==> src/rtl/pc_sequencer_if.sv <==
// rtl/pc_sequencer_if.sv - fetch handshake and redirect bundle for pc_sequencer
//
// Purpose: groups the instruction-fetch handshake with the trap/redirect request lines.
// Signals:
//   fetch_valid  sequencer -> imem   pc is a valid fetch address
//   fetch_ready  imem -> sequencer   instruction memory accepts pc
//   pc           sequencer -> imem   current fetch address
//   redir_valid  pipe -> sequencer   branch/jump redirect request
//   redir_target pipe -> sequencer   redirect target
//   trap_valid   pipe -> sequencer   trap request, overrides redirect
//   trap_vector  pipe -> sequencer   trap handler address
// Modports: master = sequencer side, slave = memory/pipeline side.

interface pc_sequencer_if #(
  parameter int XLEN = 32
);
  logic            fetch_valid;
  logic            fetch_ready;
  logic [XLEN-1:0] pc;
  logic            redir_valid;
  logic [XLEN-1:0] redir_target;
  logic            trap_valid;
  logic [XLEN-1:0] trap_vector;

  modport master (
    output fetch_valid,
    output pc,
    input  fetch_ready,
    input  redir_valid,
    input  redir_target,
    input  trap_valid,
    input  trap_vector
  );

  modport slave (
    input  fetch_valid,
    input  pc,
    output fetch_ready,
    output redir_valid,
    output redir_target,
    output trap_valid,
    output trap_vector
  );
endinterface

==> src/rtl/pc_sequencer.sv <==
// rtl/pc_sequencer.sv - program-counter stage with trap/redirect arbitration
//
// Purpose: owns the PC register, produces the sequential successor, arbitrates
// trap over redirect, halts fetch on a misaligned redirect target and counts
// accepted fetches.
// Ports:
//   clk          in   system clock, rising edge
//   rst_n        in   asynchronous active-low reset
//   stall        in   pipeline hold; pc does not advance
//   bus          if   fetch handshake + redirect/trap requests (master modport)
//   pcplus       out  pc + INCR, combinational, modulo 2^XLEN
//   misalign     out  sticky misaligned-target flag
//   err_addr     out  first offending redirect target
//   fetch_count  out  number of accepted fetches, wraps

module pc_sequencer #(
  parameter int                XLEN         = 32,
  parameter logic [XLEN-1:0]   RESET_VECTOR = 32'h0000_0000,
  parameter int                INCR         = 4,
  parameter int                ALIGN_BITS   = 2,
  parameter int                CNT_W        = 16
) (
  input  logic                 clk,
  input  logic                 rst_n,
  input  logic                 stall,
  pc_sequencer_if.master       bus,
  output logic [XLEN-1:0]      pcplus,
  output logic                 misalign,
  output logic [XLEN-1:0]      err_addr,
  output logic [CNT_W-1:0]     fetch_count
);

  typedef enum logic [1:0] {BOOT, RUN, HALT} state_t;

  // Low-bit mask: ones above ALIGN_BITS, zeros in the bits that must be clear.
  localparam logic [XLEN-1:0] ALIGN_MASK = ~((XLEN'(1) << ALIGN_BITS) - XLEN'(1));

  state_t           state, state_nxt;
  logic [XLEN-1:0]  pc_q, pc_nxt;
  logic             fv_q;
  logic             mis_q, mis_nxt;
  logic [XLEN-1:0]  err_q, err_nxt;
  logic [CNT_W-1:0] cnt_q, cnt_nxt;
  logic             accept;
  logic             redir_aligned;
  logic [XLEN-1:0]  trap_aligned;

  assign pcplus        = pc_q + XLEN'(INCR);
  assign accept        = fv_q & bus.fetch_ready & ~stall;
  assign redir_aligned = (bus.redir_target & ~ALIGN_MASK) == '0;
  assign trap_aligned  = bus.trap_vector & ALIGN_MASK;

  always_ff @(posedge clk or negedge rst_n) begin
    if (!rst_n) begin
      state <= BOOT;
      pc_q  <= RESET_VECTOR;
      fv_q  <= 1'b0;
      mis_q <= 1'b0;
      err_q <= '0;
      cnt_q <= '0;
    end else begin
      state <= state_nxt;
      pc_q  <= pc_nxt;
      // fetch_valid is a flop so fetch_ready can never reach it combinationally.
      fv_q  <= (state_nxt == RUN);
      mis_q <= mis_nxt;
      err_q <= err_nxt;
      cnt_q <= cnt_nxt;
    end
  end

  always_comb begin
    state_nxt = state;
    pc_nxt    = pc_q;
    mis_nxt   = mis_q;
    err_nxt   = err_q;
    cnt_nxt   = cnt_q;

    // An accept is counted even when a redirect or trap wins the pc update.
    if (accept) cnt_nxt = cnt_q + CNT_W'(1);

    case (state)
      BOOT, RUN: begin
        state_nxt = RUN;
        if (bus.trap_valid) begin
          pc_nxt = trap_aligned;
        end else if (bus.redir_valid && redir_aligned) begin
          pc_nxt = bus.redir_target;
        end else if (bus.redir_valid) begin
          mis_nxt   = 1'b1;
          state_nxt = HALT;
          // Only the first error is kept; misalign is sticky until reset.
          if (!mis_q) err_nxt = bus.redir_target;
        end else if (accept) begin
          pc_nxt = pcplus;
        end
      end
      HALT: begin
        if (bus.trap_valid) begin
          pc_nxt    = trap_aligned;
          state_nxt = RUN;
        end
      end
      default: state_nxt = BOOT;
    endcase
  end

  assign bus.fetch_valid = fv_q;
  assign bus.pc          = pc_q;
  assign misalign        = mis_q;
  assign err_addr        = err_q;
  assign fetch_count     = cnt_q;

endmodule
==> src/flat_wrapper.sv <==
// flat-port wrapper written by rule: the top's interface ports become plain ports
module pc_sequencer_flat 
#(
  parameter int                XLEN         = 32,
  parameter logic [XLEN-1:0]   RESET_VECTOR = 32'h0000_0000,
  parameter int                INCR         = 4,
  parameter int                ALIGN_BITS   = 2,
  parameter int                CNT_W        = 16
)
  (clk, rst_n, stall, pcplus, misalign, err_addr, fetch_count, bus_fetch_valid, bus_pc, bus_fetch_ready, bus_redir_valid, bus_redir_target, bus_trap_valid, bus_trap_vector);
  pc_sequencer_if #(.XLEN(XLEN)) bus_i ();
  input  logic clk;
  input  logic rst_n;
  input  logic stall;
  output logic [XLEN-1:0] pcplus;
  output logic misalign;
  output logic [XLEN-1:0] err_addr;
  output logic [CNT_W-1:0] fetch_count;
  output wire logic [$bits(bus_i.fetch_valid)-1:0] bus_fetch_valid;
  output wire logic [$bits(bus_i.pc)-1:0] bus_pc;
  input wire logic [$bits(bus_i.fetch_ready)-1:0] bus_fetch_ready;
  input wire logic [$bits(bus_i.redir_valid)-1:0] bus_redir_valid;
  input wire logic [$bits(bus_i.redir_target)-1:0] bus_redir_target;
  input wire logic [$bits(bus_i.trap_valid)-1:0] bus_trap_valid;
  input wire logic [$bits(bus_i.trap_vector)-1:0] bus_trap_vector;
  assign bus_fetch_valid = bus_i.fetch_valid;
  assign bus_pc = bus_i.pc;
  assign bus_i.fetch_ready = bus_fetch_ready;
  assign bus_i.redir_valid = bus_redir_valid;
  assign bus_i.redir_target = bus_redir_target;
  assign bus_i.trap_valid = bus_trap_valid;
  assign bus_i.trap_vector = bus_trap_vector;
  pc_sequencer #(.XLEN(XLEN), .RESET_VECTOR(RESET_VECTOR), .INCR(INCR), .ALIGN_BITS(ALIGN_BITS), .CNT_W(CNT_W)) u_core (.clk(clk), .rst_n(rst_n), .stall(stall), .bus(bus_i), .pcplus(pcplus), .misalign(misalign), .err_addr(err_addr), .fetch_count(fetch_count));
endmodule
==> config.mk <==
export PLATFORM = asap7
export DESIGN_NAME = pc_sequencer_flat
export DESIGN_NICKNAME = d
export VERILOG_FILES = /design/src/rtl/pc_sequencer_if.sv /design/src/rtl/pc_sequencer.sv /design/src/flat_wrapper.sv
export SDC_FILE = /design/constraint.sdc
export NUM_CORES = 1
export LEC_CHECK = 0
export BUFFER_PORTS_ARGS = -buffer_cell BUFx3_ASAP7_75t_R
export CORE_ASPECT_RATIO = 0.75
export CORE_MARGIN = 1
export CORE_UTILIZATION = 53
export CORNER = BC
export CTS_CLUSTER_DIAMETER = 50
export CTS_CLUSTER_SIZE = 25
export DETAILED_ROUTE_END_ITERATION = 8
export PLACE_DENSITY = 0.83
export SLEW_MARGIN = 25
export SYNTH_ARGS = -nofsm -noshare
export SYNTH_HDL_FRONTEND = slang
export SYNTH_SLANG_ARGS = --single-unit
export TNS_END_PERCENT = 20
==> constraint.sdc <==
# times in ps, capacitances in fF
create_clock -name clk -period 310 [get_ports clk]
set_clock_uncertainty 15 [all_clocks]
set_input_delay 0 -clock clk [delete_from_list [all_inputs] [get_ports clk]]
set_output_delay 0 -clock clk [all_outputs]
set_load 2 [all_outputs]
==> run metrics, run 1 <==
outcome finished, final reports clean; row count 37; routability cong. 0.596; I/O pin count approximately 180; fin nets 1,152; Worst R2R Setup Slack roughly 26 ps; Skew-Pair Late Insertion Delay between 40 and 50 ps; post-DP HPWL approximately 1500 um; critical path class reg -> out; Initial Util 0.545; clock root buffer BUFx4; remaining global-route overflow 0; Synth Cell Area 74.1 um^2; post-layout minimum cycle time slightly above 300 ps; Worst-path clk slew just over 20 ps; CP endpoint pcplus[25]; leading area contributor after synthesis DFFASRHQNx1; critical path launch point type flip-flop; 1st-pass router iterations 5; largest net degree at the start of global routing approximately 80; Worst Hold Depth 7; Max-Cap Viols 0; Distinct cells, synth 37; Lkg Pwr between 0.06 and 0.07 uW; Port Buf Inserts 177; M2 wire length between 700 and 800 um; share of cells above drive strength 1 0.554; worst hold path type in -> reg; Num Clock Sinks between 80 and 90; P&R area growth vs syn 57.7%; DR vias around 8,100; Cell Pwr Density ~17,000 nW/um^2; ranking of synthesized cells by area DFFASRHQNx1, AO21x1, XNOR2x2, INVx1, NOR2x1; setup TNS 0 ps; Pwr Total 2010 uW; Starting DRT DRC Count between 150 and 200; CTS H-Tree Depth 3; syn_area_per_cell around 0.14 um^2; post-route ant nets 0; fill count ~480; CTS tree built; Post-Syn Instances 545; R2R Path End u_core.bus.pc[25]; die area roughly 190 um^2; Final Util 0.860; Clock Path Buffers 2; Post-Route WL 2590 um; Worst EP arrival between 200 and 300 ps; maximum vdd drop approximately 6.4 mV; vias per inst 6.95; number of CTS-inserted buffers 9; gr usage total 0.138; flops & latches, synth slightly above 80; Worst Setup SP u_core.bus.pc[7]; first-pass GRT wire length about 3400 um; critical path capture point type output pin; wire length on M4 ~430 um; slew of the pin with the lowest slew margin between 200 and 250 ps; Yosys top cell area share 0.414; routed len/inst roughly 2.2 um; Critical Path RT a little under 300 ps; sequential share of the synthesized area 0.414; drt drc 0; yosys warns 1; Final Max Slew Viols 0; placeable core region 136 um^2; M3 wire length 1320 um; Worst slew margin 0.260; Fin. Hold Viols 0; commonest cells after routing, fill and taps aside BUFx2, BUFx3, INVx1; most common cell after layout, fill and taps aside BUFx2; Inserted Diodes 0; Die Span Y 12.2 um; fin crit share 0.982; launch point of the worst reg-to-reg path u_core.bus.pc[7]; vias in the first global route around 6,900; reg2reg path depth 7; fmax 3280 MHz; endpoints failing setup 0; die width 15.7 um; Worst Path Max Fanout 8
[cell usage after synthesis, drive strengths merged]
| library cell | number |
|---|---|
| INV | 85 |
| DFFASRHQN | 81 |
| AO21 | 57 |
| BUF | 36 |
| NOR2 | 35 |
| OR3 | 35 |
| XNOR2 | 29 |
| AND2 | 19 |
| OA21 | 19 |
| NAND2 | 17 |
| OR4 | 17 |
| OA211 | 16 |
| AND3 | 15 |
| AOI21 | 15 |
| OAI21 | 14 |
| AO221 | 9 |
| OR2 | 8 |
| OA22 | 7 |
| AO22 | 5 |
| OR5 | 4 |
| AO31 | 3 |
| NOR3 | 3 |
| AND5 | 2 |
| AO222 | 2 |
| AOI221 | 2 |
| AOI22 | 2 |
| AO211 | 1 |
| AO32 | 1 |
| AOI211 | 1 |
| OA222 | 1 |
| OA31 | 1 |
| TIEHI | 1 |
| TIELO | 1 |
| XOR2 | 1 |
[where the power goes]
group	internal, uW	switching, uW	total (uW)
combinational	616	459	1080
clock	137	149	285
sequential	525	128	652
[repair_timing]
| item | CTS | global route |
|---|---|---|
| gates cloned | 0 | 0 |
| resized for setup | 1 | 1 |
| hold buffers | 176 | 116 |
| setup endpoints to repair | 1 | 2 |
| hold endpoints to repair | 155 | 137 |
| setup buffers | 0 | 1 |
[state kept, by name, indices dropped and copies added (netlist names)]
name	flops
u_core.state	1
u_core.fetch_count	16
u_core.err_addr	32
u_core.bus.fetch_valid	1
u_core.bus.pc	30
u_core.misalign	1
[through the flow]
step | std cells | area [um^2] | hold slack (ps) | worst slack [ps]
floorplan | 628 | 77.8 | -31.9 | 57.0
global placement | 852 | 93.6 | -0.0279 | 47.0
detailed placement | 852 | 93.6 | -0.0864 | 43.4
CTS | 1044 | 108 | -32.6 | 1.72
global route | 1161 | 117 | 0.475 | -0.376
finish | 1161 | 117 | 1.08 | 5.50
[final cells by class]
class / count / area (um^2) / share of cell area
well taps: 74 / 2.16 / 0.0185
clock buffers: 13 / 1.63 / 0.0140
inverters: 85 / 3.72 / 0.0318
tie cells: 85 / 3.72 / 0.0318
clock inverters: 3 / 0.248 / 0.00212
multi-input cells: 341 / 36.9 / 0.316
repair buffers: 479 / 37.8 / 0.323
flip-flops and latches: 81 / 30.7 / 0.263
[routing by layer]
layer,part of all wire,vias up,track usage
M3,0.51,943,0.284
M6,0.00077,0,0
M1,-,2831,-
M5,0.039,5,0.0339
M2,0.29,4148,0.294
M7,0,-,0
M4,0.17,141,0.0618
[cell families (layout without fill, tap and decap cells)]
family	count (synthesis)	after routing	share of synthesized area
other	2	85	0.00118
AOI/OAI and AO/OA	156	156	0.241
xor gates and xnor gates	30	30	0.0655
DFF	81	81	0.414
buffers and inverters	121	580	0.0869
and+or+nand+nor	155	155	0.192
[worst min path at each step]
stage / from / slack [ps] / end
5_1_grt: bus_trap_vector[31] / 0.5 / u_core.bus.pc[31]
6_report: bus_trap_vector[24] / 1 / u_core.bus.pc[24]
3_3_place_gp: bus_redir_target[20] / -0.03 / u_core.err_addr[20]
3_5_place_dp: bus_redir_target[20] / -0.09 / u_core.err_addr[20]
4_1_cts: bus_trap_vector[28] / -33 / u_core.bus.pc[28]
2_1_floorplan: rst_n / -32 / u_core.bus.fetch_valid
[critical path, cell delays in order, from the launching register on]
cell         delay (ps)
DFFASRHQNx1          61
OR4x1                43
OR4x2                49
OR4x1                43
XNOR2x2              26
BUFx3                14
Note: power is estimated with default switching activity, not from simulation.
==> run 2: changes to the inputs <==
Settings changed: CORE_ASPECT_RATIO 0.75 to 0.5.
==> run metrics, run 2 (synthesis gave the netlist of run 1 again) <==
outcome finished, final reports clean; Worst EP arrival 294 ps (+4 ps); Worst slew margin 0.498 (+0.238); endpoints failing setup 0 (unchanged); commonest cells after routing, fill and taps aside BUFx2, BUFx3, INVx1; I/O pin count 184 (unchanged); max FFs per register 32 (unchanged); routed len/inst 2.26 um (+1.3%); min-delay src bus_redir_target[8]; Clock Path Buffers 2 (unchanged); die width 18.7 um (+20%); fin crit share 0.995 (+0.0132); most common cell after layout, fill and taps aside BUFx2; WP buf/inv 1 (unchanged); Sw Ratio 0.376 (+0.0104); Starting DRT DRC Count 271 (+63%); drt drc 0 (unchanged); CTS tree built; sequential power share 0.325 (about the same); worst hold path type in -> reg; reg2reg path depth 9 (+2); crit-path max cell delay 59 ps (-2 ps); cell mode on critical path OR4x1; P&R area growth vs syn 57.3%; first-pass GRT wire length 3250 um (-4.1%); slew of the pin with the lowest slew margin 161 ps (-76.1 ps); Cell Pwr Density 17,200 nW/um^2 (-0.27%); vias per inst 7.17 (+3.2%); post-DP HPWL 1410 um (-3.5%); Worst Hold Depth 6 (-1); CP max stage cell DFFASRHQNx1; placeable core region 135 um^2 (-0.58%); Final Util 0.863 (+0.00274); P_sw 753 uW (+2.3%); M3 wire length 1260 um (-4.2%); Max-Cap Viols 0 (unchanged); DR top layer M7; Final Max Slew Viols 0 (unchanged); remaining global-route overflow 0 (unchanged); share of cells above drive strength 1 0.553 (-0.000607); delay-heaviest family, CP simple AND/OR/NAND/NOR gates; Pwr Total 2000 uW (-0.53%); gr usage total 0.131 (-0.00628); fill count 477 (+0.21%); fin nets 1,155 (+0.26%); Post-Route WL 2600 um (+0.35%); launch point of the worst reg-to-reg path u_core.state[1]; Critical Path RT 295 ps (about the same); WHS Endpoint u_core.err_addr[8]; clock root buffer BUFx4; row count 30 (-19%); post-route ant nets 0 (unchanged); wire length on M4 443 um (+3.0%); CP Cell Sequence OR4x1 -> OR4x1 -> OR4x1 -> XNOR2x2 -> BUFx3; Worst Path Max Fanout 8 (unchanged); die area 194 um^2 (+1.2%); Num Clock Sinks 81 (unchanged); 1st-pass router iterations 4 (-1); Fin. Hold Viols 0 (unchanged); Logic pwr share 0.541 (+0.007); number of CTS-inserted buffers 9 (unchanged); Skew-Pair Late Insertion Delay 51 ps (about the same); critical path capture point type output pin; fmax 3240 MHz (-1.3%); Lkg Pwr 0.0626 uW (about the same); Worst R2R Setup Slack 20 ps (-6 ps); R2R Path End u_core.bus.pc[14]; Inserted Diodes 0 (unchanged); cell internal pwr 1250 uW (-2.2%); Initial Util 0.548 (+0.00317); Die Span Y 10.4 um (-15%); Port Buf Inserts 177 (unchanged); maximum vdd drop 8.22 mV (+29%); DR vias 8,247 (+2.2%); vias in the first global route 6,694 (-3.5%); routability cong. 0.599 (+0.50%); Worst-path clk slew 20 ps (about the same); critical path launch point type flip-flop; M2 wire length 713 um (-3.4%); largest net degree at the start of global routing 82 (unchanged); setup TNS 0 ps (unchanged); critical path class reg -> out; CTS H-Tree Depth 3 (unchanged); post-layout minimum cycle time 309 ps (+4.09 ps); Clock Power Share 0.134 (-0.008)
run 2: changes by cell type in the layout (fill, tap and decap cells not counted):
| cell | before | now |
|---|---|---|
| BUFx3 | 184 | 189 |
| OR4x2 | 2 | 0 |
| INVx4 | 2 | 3 |
| BUFx8 | 1 | 0 |
| BUFx2 | 293 | 290 |
| OR4x1 | 15 | 17 |
| INVx3 | 1 | 0 |
| INVx5 | 0 | 3 |
| BUFx12 | 2 | 1 |
run 2: timing repair:
item,CTS,global route
hold endpoints to repair,153,135
setup buffers,0,6
setup endpoints to repair,0,1
hold buffers,174,116
gates resized for setup,0,0
run 2: worst register-to-register path: stages (launching register included):
cell and delay, ps:
DFFASRHQNx1 56, OA211x2 40, BUFx2 17, AOI21x1 14, OAI21x1 12, BUFx6f 22, OR3x1 56, BUFx2 14
OA211x2 26, BUFx2 14
run 2: layout make-up:
type | count | area [um^2] | area share
repair buffers | 482 | 38.1 | 0.327
well taps | 60 | 1.75 | 0.0150
clock buffers | 10 | 1.15 | 0.00988
inverters | 85 | 3.72 | 0.0319
clock inverters | 6 | 0.569 | 0.00488
flip-flops and latches | 81 | 30.7 | 0.263
multi-input cells | 341 | 36.9 | 0.316
tie cells | 85 | 3.72 | 0.0319
run 2: power by group through the flow:
stage,Clock (uW),Combinational (uW),Sequential (uW)
after floorplan,0,548,640
after global placement,0,867,653
after detailed placement,0,874,655
after CTS,265,994,646
after global routing,277,1110,656
final,269,1080,651
run 2: how the worst max path moves through the flow:
stage,from,end,depth (start not counted)
4_1_cts,u_core.bus.pc[2],pcplus[25],5
6_report,u_core.bus.pc[3],pcplus[25],5
3_3_place_gp,u_core.fetch_count[1],u_core.fetch_count[15],5
3_5_place_dp,u_core.fetch_count[0],u_core.fetch_count[15],5
2_1_floorplan,u_core.bus.pc[2],u_core.bus.pc[19],7
5_1_grt,u_core.bus.pc[7],pcplus[25],5
run 2: per-layer routing:
metal,vias up,GRT usage
M2,4200,0.293
M5,8,0.0480
M1,2835,-
M4,211,0.0440
M7,-,0
M6,6,0
M3,987,0.260
run 2: through the flow:
step                      cells  hold slack (ps)  setup WS, ps  instance area [um^2]
final                      1150             1.69          1.41                   117
after global routing       1150             1.65         -2.08                   117
after CTS                  1028            -34.1          4.22                   108
after detailed placement    838           -0.240          50.2                  93.2
after global placement      838           -0.491          52.5                  93.2
after floorplan             628            -31.9          57.0                  77.8
==> run 3: changes to the inputs <==
Settings changed: CORE_UTILIZATION 53 to 57, PLACE_DENSITY 0.83 to 0.88, TNS_END_PERCENT 20 to 1.
Clock period 310 ps to 380 ps, I/O delays scaled along.
==> run metrics, run 3 (synthesis gave the netlist of run 1 again) <==
CTS H-Tree Depth 3 (unchanged); most common cell after layout, fill and taps aside BUFx2; Worst-path clk slew 24 ps (+4 ps); clock root buffer BUFx4; fmax about 3000 MHz; remaining global-route overflow 0 (unchanged); final non-filler cell total 1,137 (-1.1%); Initial Util 0.588 (+0.0399); share of cells above drive strength 1 0.549 (-0.00455); DP Worst Slack 109 ps (+58.7 ps); Sw Ratio 0.385 (+0.00944); dpl cells 831 (-0.84%); commonest cells after routing, fill and taps aside BUFx2, BUFx3, INVx1; placeable core region 126 um^2 (-6.8%); vias in the first global route 6,769 (+1.1%); endpoints failing setup 0 (unchanged); 1st-pass router iterations 4 (unchanged); drt drc 0 (unchanged); Worst EP arrival 313 ps (+20 ps); Starting DRT DRC Count 261 (-3.7%); cell internal pwr 994 uW (-20%); Post-CTS Setup Inserts 0 (unchanged); critical path launch point type flip-flop; critical path class reg -> out; P&R area growth vs syn 55.6%; Cell Pwr Density 14,000 nW/um^2 (-18%); die area 182 um^2 (-6.0%); routed len/inst 2.43 um (+7.5%); Port Buf Inserts 177 (unchanged); Fin. Hold Viols 0 (unchanged); post-DP HPWL 1390 um (-1.3%); worst hold margin 1.23 ps (-0.458 ps); first-pass GRT wire length 3320 um (+2.1%); vias per inst 7.43 (+3.6%); Clock Power Share 0.126 (-0.008); slew of the pin with the lowest slew margin 212 ps (+51.4 ps); setup TNS 0 ps (unchanged); I/O pin count 184 (unchanged); Worst slew margin 0.338 (-0.161); number of CTS-inserted buffers 9 (unchanged); Worst Path Max Fanout 9 (+1); max FFs per register 32 (unchanged); fin nets 1,144 (-0.95%); GR peak layer M2; Lkg Pwr 0.0614 uW (-1.9%); post-route cell area 115 um^2 (-1.1%); gr usage total 0.144 (+0.0125); CTS tree built; outcome finished, final reports clean; Die Span Y 10.1 um (-2.9%); sequential power share 0.334 (+0.009); die width 18.1 um (-3.2%); GR Util M2 0.304 (+0.0109); Logic pwr share 0.540 (about the same); Resized Gates After CTS 0 (unchanged); post-layout minimum cycle time approximately 330 ps; DR vias 8,447 (+2.4%); Max-Cap Viols 0 (unchanged); Skew-Pair Late Insertion Delay 50 ps (about the same); DP Area 92.7 um^2 (-0.59%); critical path capture point type output pin; worst hold path type in -> async; M3 global-route usage 0.293 (+0.0324); cts hold-fix bufs 172 (-1.1%); post-route ant nets 0 (unchanged); setup slack after layout 51.6 ps (+50.2 ps); M4 global-route usage 0.0488 (+0.00485); row count 29 (-3.3%); Inserted Diodes 0 (unchanged); Final Max Slew Viols 0 (unchanged); RSZ-0062 raised after global routing false; maximum vdd drop 5.32 mV (-35%); routability cong. 0.591 (-1.2%); P_sw 623 uW (-17%); fin crit share 0.864; Num Clock Sinks 81 (unchanged); Critical Path RT 365 ps (+70 ps); Clock Path Buffers 2 (unchanged); Post-Route WL 2760 um (+6.2%); largest net degree at the start of global routing 82 (unchanged)
run 3: cell types whose count changed in the layout (fill, tap and decap cells not counted):
cell    previous run  this run
BUFx3            189       179
INVx3              0         2
BUFx12             1         0
BUFx6f             3         2
INVx4              3         2
run 3: layout make-up:
cell class,instances,area [um^2]
Clock buffer,9,0.919
Clock inverter,7,0.627
Fill cell,346,10.6
Inverter,85,3.72
Multi-Input combinational cell,341,36.9
Sequential cell,81,30.7
Tap cell,58,1.69
Tie cell,85,3.72
Timing Repair Buffer,471,37.1
run 3: worst paths after layout:
check                                             from                     end  slack (ps)  depth (start not counted)
worst max register to register         u_core.state[1]       u_core.bus.pc[14]          63                          9
min in group clk                   bus_trap_vector[24]       u_core.bus.pc[24]           2                          7
worst min register to register  u_core.fetch_count[15]  u_core.fetch_count[15]          29                          2
worst min-delay path                             rst_n       u_core.bus.pc[11]           1                          6
worst max-delay path                  u_core.bus.pc[2]              pcplus[25]          52                          5
max in group asynchronous                        rst_n     u_core.err_addr[23]         272                          6
run 3: worst max-delay path, stage by stage, from the launching register on:
cell         delay [ps]
DFFASRHQNx1          63
OR4x1                54
OR4x1                56
OR4x1                47
XNOR2x2              26
BUFx3                14
run 3: power by group through the flow:
stage                     Clock (uW)  Combinational [uW]  Sequential [uW]
after global placement             0                 700              536
after CTS                        199                 805              530
after detailed placement           0                 707              537
final                            203                 873              540
after floorplan                    0                 447              522
after global routing             209                 895              544
run 3: metrics by stage:
stage	power [uW]	utilization
after global routing	1650	0.916
after global placement	1240	0.736
after CTS	1530	0.847
final	1620	0.916
after floorplan	969	-
after detailed placement	1240	0.736
run 3: layer usage:
layer	share of wire	wire [um]
M7	0	0
M6	0.00072	2
M5	0.059	163
M4	0.18	493
M3	0.50	1390
M2	0.26	715
